File: src/rtl/ex_mem_stage.sv
`default_nettype none
// ============================================================================
//  Module   : ex_mem_stage
//  Brief    : EX/MEM pipeline register with valid/ready handshake, overflow
//             write squash, sticky overflow exception record and saturating
//             overflow counter.
//  Revision : 1.0  initial release
// ============================================================================
module ex_mem_stage #(
  parameter int DATA_W = 32,
  parameter int PC_W   = 32,
  parameter int RD_W   = 5,
  parameter int CNT_W  = 8
) (
  input  logic              clk,
  input  logic              rst_n,
  input  logic              flush,
  input  logic              in_valid,
  output logic              in_ready,
  input  logic [DATA_W-1:0] in_result,
  input  logic              in_overflow,
  input  logic              in_zero,
  input  logic [RD_W-1:0]   in_rd,
  input  logic              in_regwrite,
  input  logic [PC_W-1:0]   in_pc,
  output logic              out_valid,
  input  logic              out_ready,
  output logic [DATA_W-1:0] out_result,
  output logic              out_zero,
  output logic [RD_W-1:0]   out_rd,
  output logic              out_regwrite,
  output logic [PC_W-1:0]   out_pc,
  output logic              exc_valid,
  output logic [PC_W-1:0]   exc_pc,
  input  logic              exc_ack,
  output logic [CNT_W-1:0]  ovf_count
);

  logic              out_valid_q, out_valid_d;
  logic [DATA_W-1:0] out_result_q, out_result_d;
  logic              out_zero_q, out_zero_d;
  logic [RD_W-1:0]   out_rd_q, out_rd_d;
  logic              out_regwrite_q, out_regwrite_d;
  logic [PC_W-1:0]   out_pc_q, out_pc_d;
  logic              exc_valid_q, exc_valid_d;
  logic [PC_W-1:0]   exc_pc_q, exc_pc_d;
  logic [CNT_W-1:0]  ovf_count_q, ovf_count_d;

  logic w_acc;
  logic w_drain;
  logic w_set;

  // Ready depends only on held state and out_ready; forced high while in reset.
  assign in_ready = !rst_n || !out_valid_q || out_ready;
  assign w_acc    = in_valid && in_ready && !flush;
  assign w_drain  = out_valid_q && out_ready;
  assign w_set    = w_acc && in_overflow;

  always_comb begin
    out_valid_d    = out_valid_q;
    out_result_d   = out_result_q;
    out_zero_d     = out_zero_q;
    out_rd_d       = out_rd_q;
    out_regwrite_d = out_regwrite_q;
    out_pc_d       = out_pc_q;
    exc_valid_d    = exc_valid_q;
    exc_pc_d       = exc_pc_q;
    ovf_count_d    = ovf_count_q;

    if (flush) begin
      out_valid_d = 1'b0;
    end else if (w_acc) begin
      out_valid_d = 1'b1;
    end else if (w_drain) begin
      out_valid_d = 1'b0;
    end

    if (w_acc) begin
      out_result_d   = in_result;
      out_zero_d     = in_zero;
      out_rd_d       = in_rd;
      out_regwrite_d = in_regwrite && !in_overflow && (in_rd != '0);
      out_pc_d       = in_pc;
    end

    if (w_set && !(&ovf_count_q)) begin
      ovf_count_d = ovf_count_q + CNT_W'(1);
    end

    // A new overflow coinciding with an ack replaces the recorded PC.
    if (w_set) begin
      exc_valid_d = 1'b1;
      if (!exc_valid_q || exc_ack) begin
        exc_pc_d = in_pc;
      end
    end else if (exc_ack) begin
      exc_valid_d = 1'b0;
    end
  end

  always_ff @(posedge clk) begin
    if (!rst_n) begin
      out_valid_q    <= 1'b0;
      out_result_q   <= '0;
      out_zero_q     <= 1'b0;
      out_rd_q       <= '0;
      out_regwrite_q <= 1'b0;
      out_pc_q       <= '0;
      exc_valid_q    <= 1'b0;
      exc_pc_q       <= '0;
      ovf_count_q    <= '0;
    end else begin
      out_valid_q    <= out_valid_d;
      out_result_q   <= out_result_d;
      out_zero_q     <= out_zero_d;
      out_rd_q       <= out_rd_d;
      out_regwrite_q <= out_regwrite_d;
      out_pc_q       <= out_pc_d;
      exc_valid_q    <= exc_valid_d;
      exc_pc_q       <= exc_pc_d;
      ovf_count_q    <= ovf_count_d;
    end
  end

  assign out_valid    = out_valid_q;
  assign out_result   = out_result_q;
  assign out_zero     = out_zero_q;
  assign out_rd       = out_rd_q;
  assign out_regwrite = out_regwrite_q;
  assign out_pc       = out_pc_q;
  assign exc_valid    = exc_valid_q;
  assign exc_pc       = exc_pc_q;
  assign ovf_count    = ovf_count_q;

endmodule
`default_nettype wire

File: config.mk
export PLATFORM = ihp-sg13g2
export DESIGN_NAME = ex_mem_stage
export DESIGN_NICKNAME = d
export VERILOG_FILES = /design/src/rtl/ex_mem_stage.sv
export SDC_FILE = /design/constraint.sdc
export NUM_CORES = 1
export LEC_CHECK = 0
export BUFFER_PORTS_ARGS = -buffer_cell sg13g2_buf_4
export CORE_MARGIN = 17
export CORE_UTILIZATION = 44
export DETAILED_ROUTE_END_ITERATION = 8
export PLACE_DENSITY = 0.74
export RECOVER_POWER = 100
export SETUP_SLACK_MARGIN = 0.1
export SYNTH_ARGS = -nofsm -noshare
export SYNTH_HDL_FRONTEND = slang
export SYNTH_SLANG_ARGS = --single-unit
export TNS_END_PERCENT = 100
File: constraint.sdc
create_clock -name clk -period 1.4 [get_ports clk]
set_clock_uncertainty 0.05 [all_clocks]
set_input_delay 0.14 -clock clk [delete_from_list [all_inputs] [get_ports clk]]
set_output_delay 0.14 -clock clk [all_outputs]
set_load 0.03 [all_outputs]
Word-level counts from Yosys, hierarchy flattened
Cells that the tools add are included.
Word-level totals
  word-level logic and storage cells: 37
  bits of input ports: 78
  output and inout bits: 114
  bits in registers: 113
Cells by class
  multiplexer cells: 4
  reductions and logical operators: 22
  bitwise logic cells: 1
  add/subtract/negate cells: 1
Operator list (number)
  $add 8x1->8 const B: 1
  $reduce_and 8->1: 1
  $logic_and 1x1->1: 7
  $logic_not 1->1: 6
  $reduce_bool 5->1: 1
  $mux 1: 4
  $reduce_bool 2->1: 2
  $logic_or 1x1->1: 3
  $reduce_and 2->1: 1
  $reduce_or 2->1: 1
  $not 1->1: 1

Longest topological paths before layout
Gate-level depths: netlist of run 1.
  word-level depth: 7
  mapped depth: 8

Worst setup path after synthesis of run 1
OpenSTA, ideal clock, no wires.
  path type: reg2reg
  start: register ovf_count_q[1], in the netlist ovf_count[1]
  end: register ovf_count_q[5], in the netlist ovf_count[5]
  setup time: 126 ps
  setup slack: 305 ps
  arrival time: 919 ps
  path buffers: 1
  cell stages (with the launch flop): 6
  cell sequence: dfrbpq_1 -> and4_1 -> and4_1 -> buf_2 -> and4_1 -> nor3_1
Between the ends
  cells in the longest elaborated chain, start to end: 3
  elaborated cells on any way between the ends: 4
  classes of those cells: add/sub: 1; reduce/logical: 3
RTL lines
  from (decl): line 47  | logic [CNT_W-1:0] ovf_count_q, ovf_count_d;
  from (signal assigned): line 121  | ovf_count_q <= ovf_count_d;
  branches (longest 3 deep; another with $add 8x1->8)
Parallel ways; which one is timed is not known.
A chain may end at the register's enable or synchronous reset.

Final worst setup path of run 1
  start: input flush
  end: register out_result_q[13], in the netlist out_result[13]
Between the ends
  cells in the longest elaborated chain, start to end: 2
RTL lines
  from (decl): line 17  | input logic flush,
  $logic_not 1->1: line 55  | assign w_acc = in_valid && in_ready && !flush;
  $logic_and 1x1->1: line 55
  to (signal assigned): line 114  | out_result_q <= out_result_d;
  to (decl): line 40  | logic [DATA_W-1:0] out_result_q, out_result_d;
Every way passes these cells.

==> flow_metrics.env, run 1 <==
export IMPL_critPathKind="primary input to flop"
export IMPL_grtUsageTotal_pct=10.76
export IMPL_pre_cts_slack_ns=0.05937
export IMPL_place_congestion=0.5531
export IMPL_max_freq_mhz=786.8
export IMPL_grt_pass1_vias=5460
export IMPL_synth_top_area_share_pct=59.42
export IMPL_syn_inst=522
export IMPL_portBuffers=191
export IMPL_postRouteAntennaNets=0
export IMPL_violations="fanout limit"
export IMPL_area_growth_synth_to_final_pct=61.13
export IMPL_h_tree_depth=5
export IMPL_hold_slack_ns=0.05431
export IMPL_p_leak_nw=460.8
export IMPL_worst_slack_ns=0.1290
export IMPL_clkTransAtPathRegs_ns=0.03
export IMPL_outcome="finished with violations"
export IMPL_maxSlewViolCount=0
export IMPL_min_period_over_period_pct=90.79
export IMPL_powerDensity_nw_per_um2=673.6
export IMPL_overflow=0
export IMPL_rows=37
export IMPL_layout_drive_gt1_share_pct=14.51
export IMPL_slew_headroom_pct=88.45
export IMPL_period_minus_slack_ns=1.271
export IMPL_vdd_drop_max_mv=25.44
export IMPL_maxCapViolCount=0
export IMPL_die_w_um=179.5
export IMPL_initial_core_util_pct=45.95
export IMPL_yosysTopAreaCell="dfrbpq_1"
export IMPL_hold_viol=0
export IMPL_total_power_mw=10.11
export IMPL_cts_root_buf="buf_8"
export IMPL_synth_main_ff_cell="dfrbpq_1"
export IMPL_fp_dieH_um=179.5
export IMPL_first_pass_iters=6
export IMPL_cts_tree="done"
export IMPL_p_sw_share_pct=17.93
export IMPL_core_area_um2=20270
export IMPL_pin_count=192
export IMPL_vias=5320
export IMPL_netlist_area_um2=9317
export IMPL_route_detailed_drc=0
export IMPL_layout_commonest_cell="buf_1"
export IMPL_wl_per_cell_um=25.75
export IMPL_grt_max_degree=17
export IMPL_startpoint_type="primary input"
export IMPL_worstPathMaxFanout=8
export IMPL_seq_area_frac_synth_pct=59.42
export IMPL_p_sw_mw=1.813
export IMPL_tightest_slew_ns=0.2897
export IMPL_vias_per_cell=5.325
export IMPL_ys_ff_latch=113
export IMPL_final_cell_mix="176 x buf_1, 113 x dfrbpq_1, 113 x tiehi, 110 x a21oi_1, 106 x nand2_1"
export IMPL_well_tap_count=0
export IMPL_fanout_violations=1
export IMPL_avgSynthCellArea_um2=17.85
export IMPL_cts_buffers=49
export IMPL_dieArea_um2=32230
export IMPL_synth_distinct_cells=27
export IMPL_pwr_share_clk_pct=47.2
export IMPL_synthTopCellsByArea="dfrbpq_1 59%, a21oi_1 11%, nand2_1 8.3%"
export IMPL_required_ns=1.57
export IMPL_clock_latency_ns=0.36
export IMPL_pwr_share_comb_pct=7.6
export IMPL_cts_buffer_depth=3
export IMPL_cts_sinks=113
export IMPL_antenna_cells=0
export IMPL_crit_arrival_ns=1.44
export IMPL_pwr_share_seq_pct=45.2
export IMPL_hp_class="primary input to flop"
export IMPL_utilization_pct=74.05
export IMPL_drt_total_wl_um=25730
export IMPL_antenna_found_initial=0
export IMPL_setup_viol=0
export IMPL_dp_hpwl_um=17890
export IMPL_tns_ns=0
export IMPL_rsz0062_at_grt="true"
export IMPL_power_internal_mw=8.299
export IMPL_nNetsFinal=1064
export IMPL_grt_pass1_wl_um=39200
export IMPL_synth_warnings=1
export IMPL_drtIter0Drc=246
export IMPL_endpoint_kind="flop"
==> area by class of cell <==
class | instances | area, um2
clock buffer | 49 | 1504
timing repair buffer | 347 | 3925
tie | 113 | 820.1
sequential | 113 | 5536
multi-input combinational | 357 | 3119
clock inverter | 15 | 81.65
fill | 866 | 5262
inverter | 5 | 27.22
==> cells in the mapped netlist, types with 3 or more instances <==
cell and number:
inv_1 5, nor2_1 4, buf_1 26, nand3_1 74, buf_2 3, a21oi_1 110, buf_8 17, nand2b_1 33
dfrbpq_1 113, and4_1 5, nand2_1 106, nor3_1 4, o21ai_1 3
==> state kept, by name, summed over array words and instances, names as in the netlist <==
| name | count |
|---|---|
| out_result | 32 |
| out_regwrite | 1 |
| exc_valid | 1 |
| out_zero | 1 |
| out_valid | 1 |
| out_pc | 32 |
| ovf_count | 8 |
| out_rd | 5 |
| exc_pc | 32 |
==> kinds of logic after synthesis <==
group / count (synthesis) / share of synthesized area [%]
flops: 113 / 59.42
buf+inv: 51 / 6.913
simple gates: 243 / 22.40
compound gates: 113 / 11.00
mux: 1 / 0.1947
other cells: 1 / 0.07790
==> power by group through the flow <==
stage / sequential [mW] / combinational (mW) / clock (mW)
2_1_floorplan: 4.70 / 0.239 / 0
4_1_cts: 4.58 / 0.822 / 4.79
3_3_place_gp: 4.61 / 0.670 / 0
5_1_grt: 4.58 / 0.826 / 4.97
3_5_place_dp: 4.61 / 0.681 / 0
6_report: 4.57 / 0.765 / 4.78
==> critical path: stages <==
cell and delay, ns:
dlygate4sd3_1 0.36, buf_4 0.08, nor2b_1 0.08, buf_1 0.18
buf_2 0.18, buf_1 0.17, nand3_1 0.14, a21oi_1 0.11
==> worst paths after layout <==
path	startpoint	to	slack, ns	cells past startpoint
max	flush	out_result[13]$_SDFFE_PN0P_	0.13	8
min	rst_n	exc_valid$_SDFFE_PN0P_	0.05	3
max reg2reg	out_valid$_SDFFE_PP0P_	exc_pc[4]$_SDFFE_PN0P_	0.15	7
min reg2reg	out_result[8]$_SDFFE_PN0P_	out_result[8]$_SDFFE_PN0P_	0.24	2
==> per-stage QoR <==
step	cell area, um2	cells
2_1_floorplan	10130	634
3_3_place_gp	12980	856
3_5_place_dp	12980	856
4_1_cts	15810	997
5_1_grt	15010	999
6_report	15010	999
==> timing repair <==
action | in CTS | in global routing
hold buffers | 76 | 1
endpoints found under the hold margin | 107 | 1
setup endpoints to repair | 3 | 21
gates resized for setup | 1 | 7
setup buffers | 1 | 1
pin swaps | 1 | 1
==> routing by layer <==
layer / track usage, % / share of wire, % / vias to the layer above / wire [um]
Metal5: 0 / 0.012 / - / 3
Metal4: 0.07013 / 3.2 / 2 / 827
Metal3: 15.23 / 41 / 134 / 10590
Metal2: 29.33 / 56 / 2480 / 14300
Metal1: - / - / 2704 / -
No activity file was read; power rests on OpenSTA's default activity.
==> inputs of run 2 (changes only) <==
--- a/config.mk
+++ b/config.mk
@@ -11,7 +11,7 @@
 export DETAILED_ROUTE_END_ITERATION = 8
 export PLACE_DENSITY = 0.74
 export RECOVER_POWER = 100
-export SETUP_SLACK_MARGIN = 0.1
+export SETUP_SLACK_MARGIN = 0.2
 export SYNTH_ARGS = -nofsm -noshare
 export SYNTH_HDL_FRONTEND = slang
 export SYNTH_SLANG_ARGS = --single-unit
==> run 2 against run 1 <==
Compared with the run above:
- the run still ends with fanout limit unresolved
- utilization increased by 0.54 points
- die area unchanged
- sequential share of layout area decreased by 0.27 points
- sequential power about the same
- total power about the same
==> flow_metrics.env, run 2 (synthesis results as in run 1) <==
export IMPL_outcome="finished with violations"
export IMPL_violations="fanout limit"
export IMPL_required_ns=1.57
export IMPL_cts_tree="done"
export IMPL_rsz0062_at_grt="true"
export IMPL_grt_pass1_wl_um=39150
export IMPL_vias=5352
export IMPL_startpoint_type="primary input"
export IMPL_grtUsageTotal_pct=10.75
export IMPL_vias_per_cell=5.336
export IMPL_maxSlewViolCount=0
export IMPL_first_pass_iters=4
export IMPL_path_delay_family="buffers and inverters"
export IMPL_setup_viol=0
export IMPL_placed_area_um2=12980
export IMPL_cts_sinks=113
export IMPL_antenna_cells=0
export IMPL_drtIter0Drc=279
export IMPL_area_growth_synth_to_final_pct=62.30
export IMPL_critical_path_max_stage_delay_ns=0.36
export IMPL_crit_chain="dlygate4sd3_1 > buf_4 > nor2b_2 > buf_1 > buf_1 > buf_2 > nand3_1 > a21oi_1"
export IMPL_pin_count=192
export IMPL_nFillCells=860
export IMPL_stdcell_count=1003
export IMPL_path_buf_inv=5
export IMPL_layout_commonest_cell="buf_1"
export IMPL_cp_common_cell="buf_1"
export IMPL_grt_pass1_vias=5481
export IMPL_layout_drive_gt1_share_pct=15.85
export IMPL_final_cell_mix="168 x buf_1, 113 x dfrbpq_1, 113 x tiehi, 110 x a21oi_1, 106 x nand2_1"
export IMPL_h_tree_depth=5
export IMPL_slew_headroom_pct=92.56
export IMPL_clock_latency_ns=0.36
export IMPL_maxCapViolCount=0
export IMPL_nNetsFinal=1068
export IMPL_initial_core_util_pct=45.95
export IMPL_hold_viol=0
export IMPL_max_freq_mhz=787.0
export IMPL_route_detailed_drc=0
export IMPL_worstPathMaxFanout=8
export IMPL_overflow=0
export IMPL_hp_class="primary input to flop"
export IMPL_well_tap_count=0
export IMPL_dieArea_um2=32230
export IMPL_tightest_slew_ns=0.1865
export IMPL_endpoint_kind="flop"
export IMPL_clkTransAtPathRegs_ns=0.02
export IMPL_wl_per_cell_um=25.72
export IMPL_p_leak_nw=456.9
export IMPL_cts_root_buf="buf_8"
export IMPL_antenna_found_initial=0
export IMPL_cts_buffers=49
export IMPL_period_minus_slack_ns=1.271
export IMPL_place_congestion=0.5531
export IMPL_cts_buffer_depth=3
export IMPL_portBuffers=191
export IMPL_vdd_drop_max_mv=16.75
export IMPL_dp_hpwl_um=17890
export IMPL_cp_slowest_cell="dlygate4sd3_1"
export IMPL_critPathKind="primary input to flop"
export IMPL_postRouteAntennaNets=0
export IMPL_fanout_violations=1
export IMPL_core_area_um2=20270
export IMPL_tns_ns=0
export IMPL_stdcell_area_um2=15120
export IMPL_drt_total_wl_um=25800
export IMPL_rows=37
export IMPL_grt_max_degree=17
export IMPL_dp_cells=856
export IMPL_min_period_over_period_pct=90.76
export IMPL_die_w_um=179.5
export IMPL_crit_arrival_ns=1.44
export IMPL_fp_dieH_um=179.5
export IMPL_powerDensity_nw_per_um2=669.2
-- run 2: cell count changes in the layout (fill, tap and decap cells not counted), sizes merged --
cell         before  now
buf             319  324
dlygate4sd3      77   76
-- run 2: worst register-to-register path, stage by stage (launching register included) --
cell	delay, ns
dfrbpq_1	0.18
nand3b_1	0.06
buf_1	0.12
and4_1	0.27
buf_8	0.13
buf_1	0.12
nand2_1	0.08
a21oi_1	0.07
-- run 2: area by class of cell --
type                    count  area [um2]  area share [%]
repair buffers            351        4030           26.65
clock buffers              49        1504           9.947
clock inverters            15       81.65          0.5400
tie cells                 113       820.1           5.424
flip-flops and latches    113        5536           36.61
inverters                   5       27.22          0.1800
multi-input cells         357        3123           20.65
-- run 2: per-layer routing --
metal	up-vias	track usage [%]	routed length (um)
Metal1	2715	-	-
Metal2	2478	29.07	14290
Metal3	157	15.31	10680
Metal4	2	0.1683	826
Metal5	-	0	3
-- run 2: worst paths after layout --
check / startpoint / end / slack [ns] / cells after the start
min: rst_n / ovf_count[1]$_SDFFE_PN0P_ / 0.02 / 3
min reg2reg: out_result[8]$_SDFFE_PN0P_ / out_result[8]$_SDFFE_PN0P_ / 0.24 / 2
max: flush / out_result[13]$_SDFFE_PN0P_ / 0.13 / 8
max reg2reg: out_valid$_SDFFE_PP0P_ / exc_pc[19]$_SDFFE_PN0P_ / 0.19 / 7
-- run 2: where the power goes --
group          total (mW)  internal (mW)  switching (mW)
sequential           4.57           4.53          0.0430
clock                4.77           3.41            1.36
combinational       0.774          0.367           0.407
-- run 2: per-stage QoR --
step | util, % | hold WS, ns | total power, mW | worst slack (ns)
after floorplan | - | 0.1481 | 4.943 | 0.3046
after global placement | 64.01 | 0.2311 | 5.276 | 0.1250
after detailed placement | 64.01 | 0.2321 | 5.290 | 0.05937
after CTS | 78.32 | 0.003406 | 10.19 | 0.1953
after global routing | 74.58 | 0.002900 | 10.38 | 0.08389
final | 74.58 | 0.01766 | 10.12 | 0.1293
-- run 2: timing repair --
item | 4_1_cts | 5_1_grt
resized for setup | 10 | 19
hold buffers | 76 | 0
pin swaps | 2 | 3
endpoints found under the setup margin | 44 | 83
setup buffers | 4 | 3
endpoints found under the hold margin | 107 | 0
cloned | 0 | 0
==> inputs of run 3 (changes only) <==
--- a/config.mk
+++ b/config.mk
@@ -6,6 +6,8 @@
 export NUM_CORES = 1
 export LEC_CHECK = 0
 export BUFFER_PORTS_ARGS = -buffer_cell sg13g2_buf_4
+export CAP_MARGIN = 20
+export CORE_ASPECT_RATIO = 0.6
 export CORE_MARGIN = 17
 export CORE_UTILIZATION = 44
 export DETAILED_ROUTE_END_ITERATION = 8
==> run 3 against run 2 <==
Compared with the run above:
- the flow still finishes with violations (fanout limit)
- sequential share of layout area down 0.22 points
- total power up 0.11%
- critical path depth down 3
- clock-buffer cell count unchanged
- first-iteration DRC count down 5.4%
- sequential power about the same
- critical path type is now flop to primary output
- highest routed layer unchanged
==> flow_metrics.env, run 3 (synthesis results as in run 1) <==
export IMPL_outcome="finished with violations"
export IMPL_violations="fanout limit"
export IMPL_antenna_cells=0
export IMPL_core_area_um2=20520
export IMPL_cts_root_buf="buf_8"
export IMPL_clock_latency_ns=0.36
export IMPL_grtUsageTotal_pct=10.62
export IMPL_slew_headroom_pct=90.83
export IMPL_grt_pass1_vias=5537
export IMPL_maxCapViolCount=0
export IMPL_hold_viol=0
export IMPL_period_minus_slack_ns=1.270
export IMPL_path_delay_family="buffers and inverters"
export IMPL_critical_path_max_stage_delay_ns=0.20
export IMPL_final_cell_mix="176 x buf_1, 113 x dfrbpq_1, 113 x tiehi, 107 x a21oi_1, 106 x nand2_1"
export IMPL_fanout_violations=1
export IMPL_hp_class="primary input to flop"
export IMPL_clkTransAtPathRegs_ns=0.02
export IMPL_layout_commonest_cell="buf_1"
export IMPL_startpoint_type="flop"
export IMPL_layout_drive_gt1_share_pct=15.71
export IMPL_p_leak_nw=472.3
export IMPL_critPathKind="flop to primary output"
export IMPL_cp_slowest_cell="dfrbpq_1"
export IMPL_placed_area_um2=12840
export IMPL_pwr_share_seq_pct=45.2
export IMPL_maxSlewViolCount=0
export IMPL_antenna_found_initial=0
export IMPL_wl_per_cell_um=26.41
export IMPL_endpoint_kind="primary output"
export IMPL_die_w_um=221.9
export IMPL_cts_buffer_depth=3
export IMPL_initial_core_util_pct=45.40
export IMPL_powerDensity_nw_per_um2=665.9
export IMPL_route_detailed_drc=0
export IMPL_worst_slack_ns=0.1297
export IMPL_h_tree_depth=5
export IMPL_vias=5375
export IMPL_drtIter0Drc=264
export IMPL_min_period_over_period_pct=90.74
export IMPL_vdd_drop_max_mv=8.268
export IMPL_tightest_slew_ns=0.2300
export IMPL_p_sw_mw=1.820
export IMPL_well_tap_count=0
export IMPL_drt_total_wl_um=26570
export IMPL_area_growth_synth_to_final_pct=63.27
export IMPL_cp_common_cell="buf_16"
export IMPL_pin_count=192
export IMPL_crit_arrival_ns=1.08
export IMPL_nNetsFinal=1071
export IMPL_pwr_share_comb_pct=7.8
export IMPL_setup_viol=0
export IMPL_grt_pass1_wl_um=39900
export IMPL_portBuffers=191
export IMPL_rsz0062_at_grt="true"
export IMPL_vias_per_cell=5.343
export IMPL_postRouteAntennaNets=0
export IMPL_worstPathMaxFanout=6
export IMPL_rows=29
export IMPL_max_freq_mhz=787.2
export IMPL_grt_max_degree=17
export IMPL_pre_cts_slack_ns=0.07670
export IMPL_stdcell_count=1006
export IMPL_required_ns=1.21
export IMPL_power_internal_mw=8.309
export IMPL_tns_ns=0
export IMPL_dp_hpwl_um=18740
export IMPL_dieArea_um2=32550
export IMPL_crit_chain="nand3b_1 > buf_1 > buf_2 > buf_16 > buf_16"
export IMPL_path_buf_inv=4
export IMPL_cts_buffers=49
export IMPL_total_power_mw=10.13
export IMPL_first_pass_iters=4
export IMPL_p_sw_share_pct=17.97
export IMPL_pwr_share_clk_pct=47.1
export IMPL_cts_tree="done"
export IMPL_cts_sinks=113
export IMPL_fp_dieH_um=146.7
export IMPL_place_congestion=0.5774
export IMPL_stdcell_area_um2=15210
export IMPL_rrSetupSlack_ns=0.14
export IMPL_dp_cells=851
export IMPL_overflow=0
-- run 3: cell type report --
class,count,area (um2)
Inverter,5,27.22
Multi-Input combinational cell,357,3146
Sequential cell,113,5536
Fill cell,862,5309
Timing Repair Buffer,354,4097
Clock inverter,15,81.65
Tie cell,113,820.1
Clock buffer,49,1504
-- run 3: path summary, 6_finish.rpt --
kind | startpoint | end | cells after the start
max | out_valid$_SDFFE_PP0P_ | in_ready | 5
min | rst_n | ovf_count[1]$_SDFFE_PN0P_ | 3
max reg2reg | out_valid$_SDFFE_PP0P_ | exc_pc[5]$_SDFFE_PN0P_ | 7
min reg2reg | out_result[6]$_SDFFE_PN0P_ | out_result[6]$_SDFFE_PN0P_ | 2
-- run 3: stage by stage --
step / util (%) / hold slack [ns]
after detailed placement: 62.58 / 0.2401
after global routing: 74.13 / 0.02028
final: 74.13 / 0.03739
after global placement: 62.58 / 0.2348
after CTS: 76.86 / 0.009670
after floorplan: - / 0.1481
-- run 3: power by group through the flow --
stage / clock, mW / combinational [mW] / sequential (mW)
after floorplan: 0 / 0.239 / 4.70
after global placement: 0 / 0.656 / 4.61
after detailed placement: 0 / 0.666 / 4.61
after CTS: 4.77 / 0.814 / 4.58
after global routing: 4.98 / 0.844 / 4.58
final: 4.77 / 0.786 / 4.57
-- run 3: worst reg2reg max path, delay by kind of cell (launching register included) --
family | cells | stage delay [ns]
and+or+nand+nor | 3 | 0.39
buffers and inverters | 3 | 0.36
DFF | 1 | 0.20
AOI/OAI and AO/OA | 1 | 0.11
-- run 3: timing repair --
action / in CTS / in global routing
endpoints found under the setup margin: 52 / 75
resized for setup: 22 / 39
hold buffers: 76 / 0
cloned: 0 / 0
pin swaps: 1 / 3
hold endpoints to repair: 107 / 0
setup buffers: 3 / 12
-- run 3: per-layer routing --
metal	vias to the layer above	wire length, um	GRT usage (%)
Metal5	-	11	0
Metal4	4	565	0
Metal1	2709	-	-
Metal3	129	11530	16.86
Metal2	2533	14460	26.60
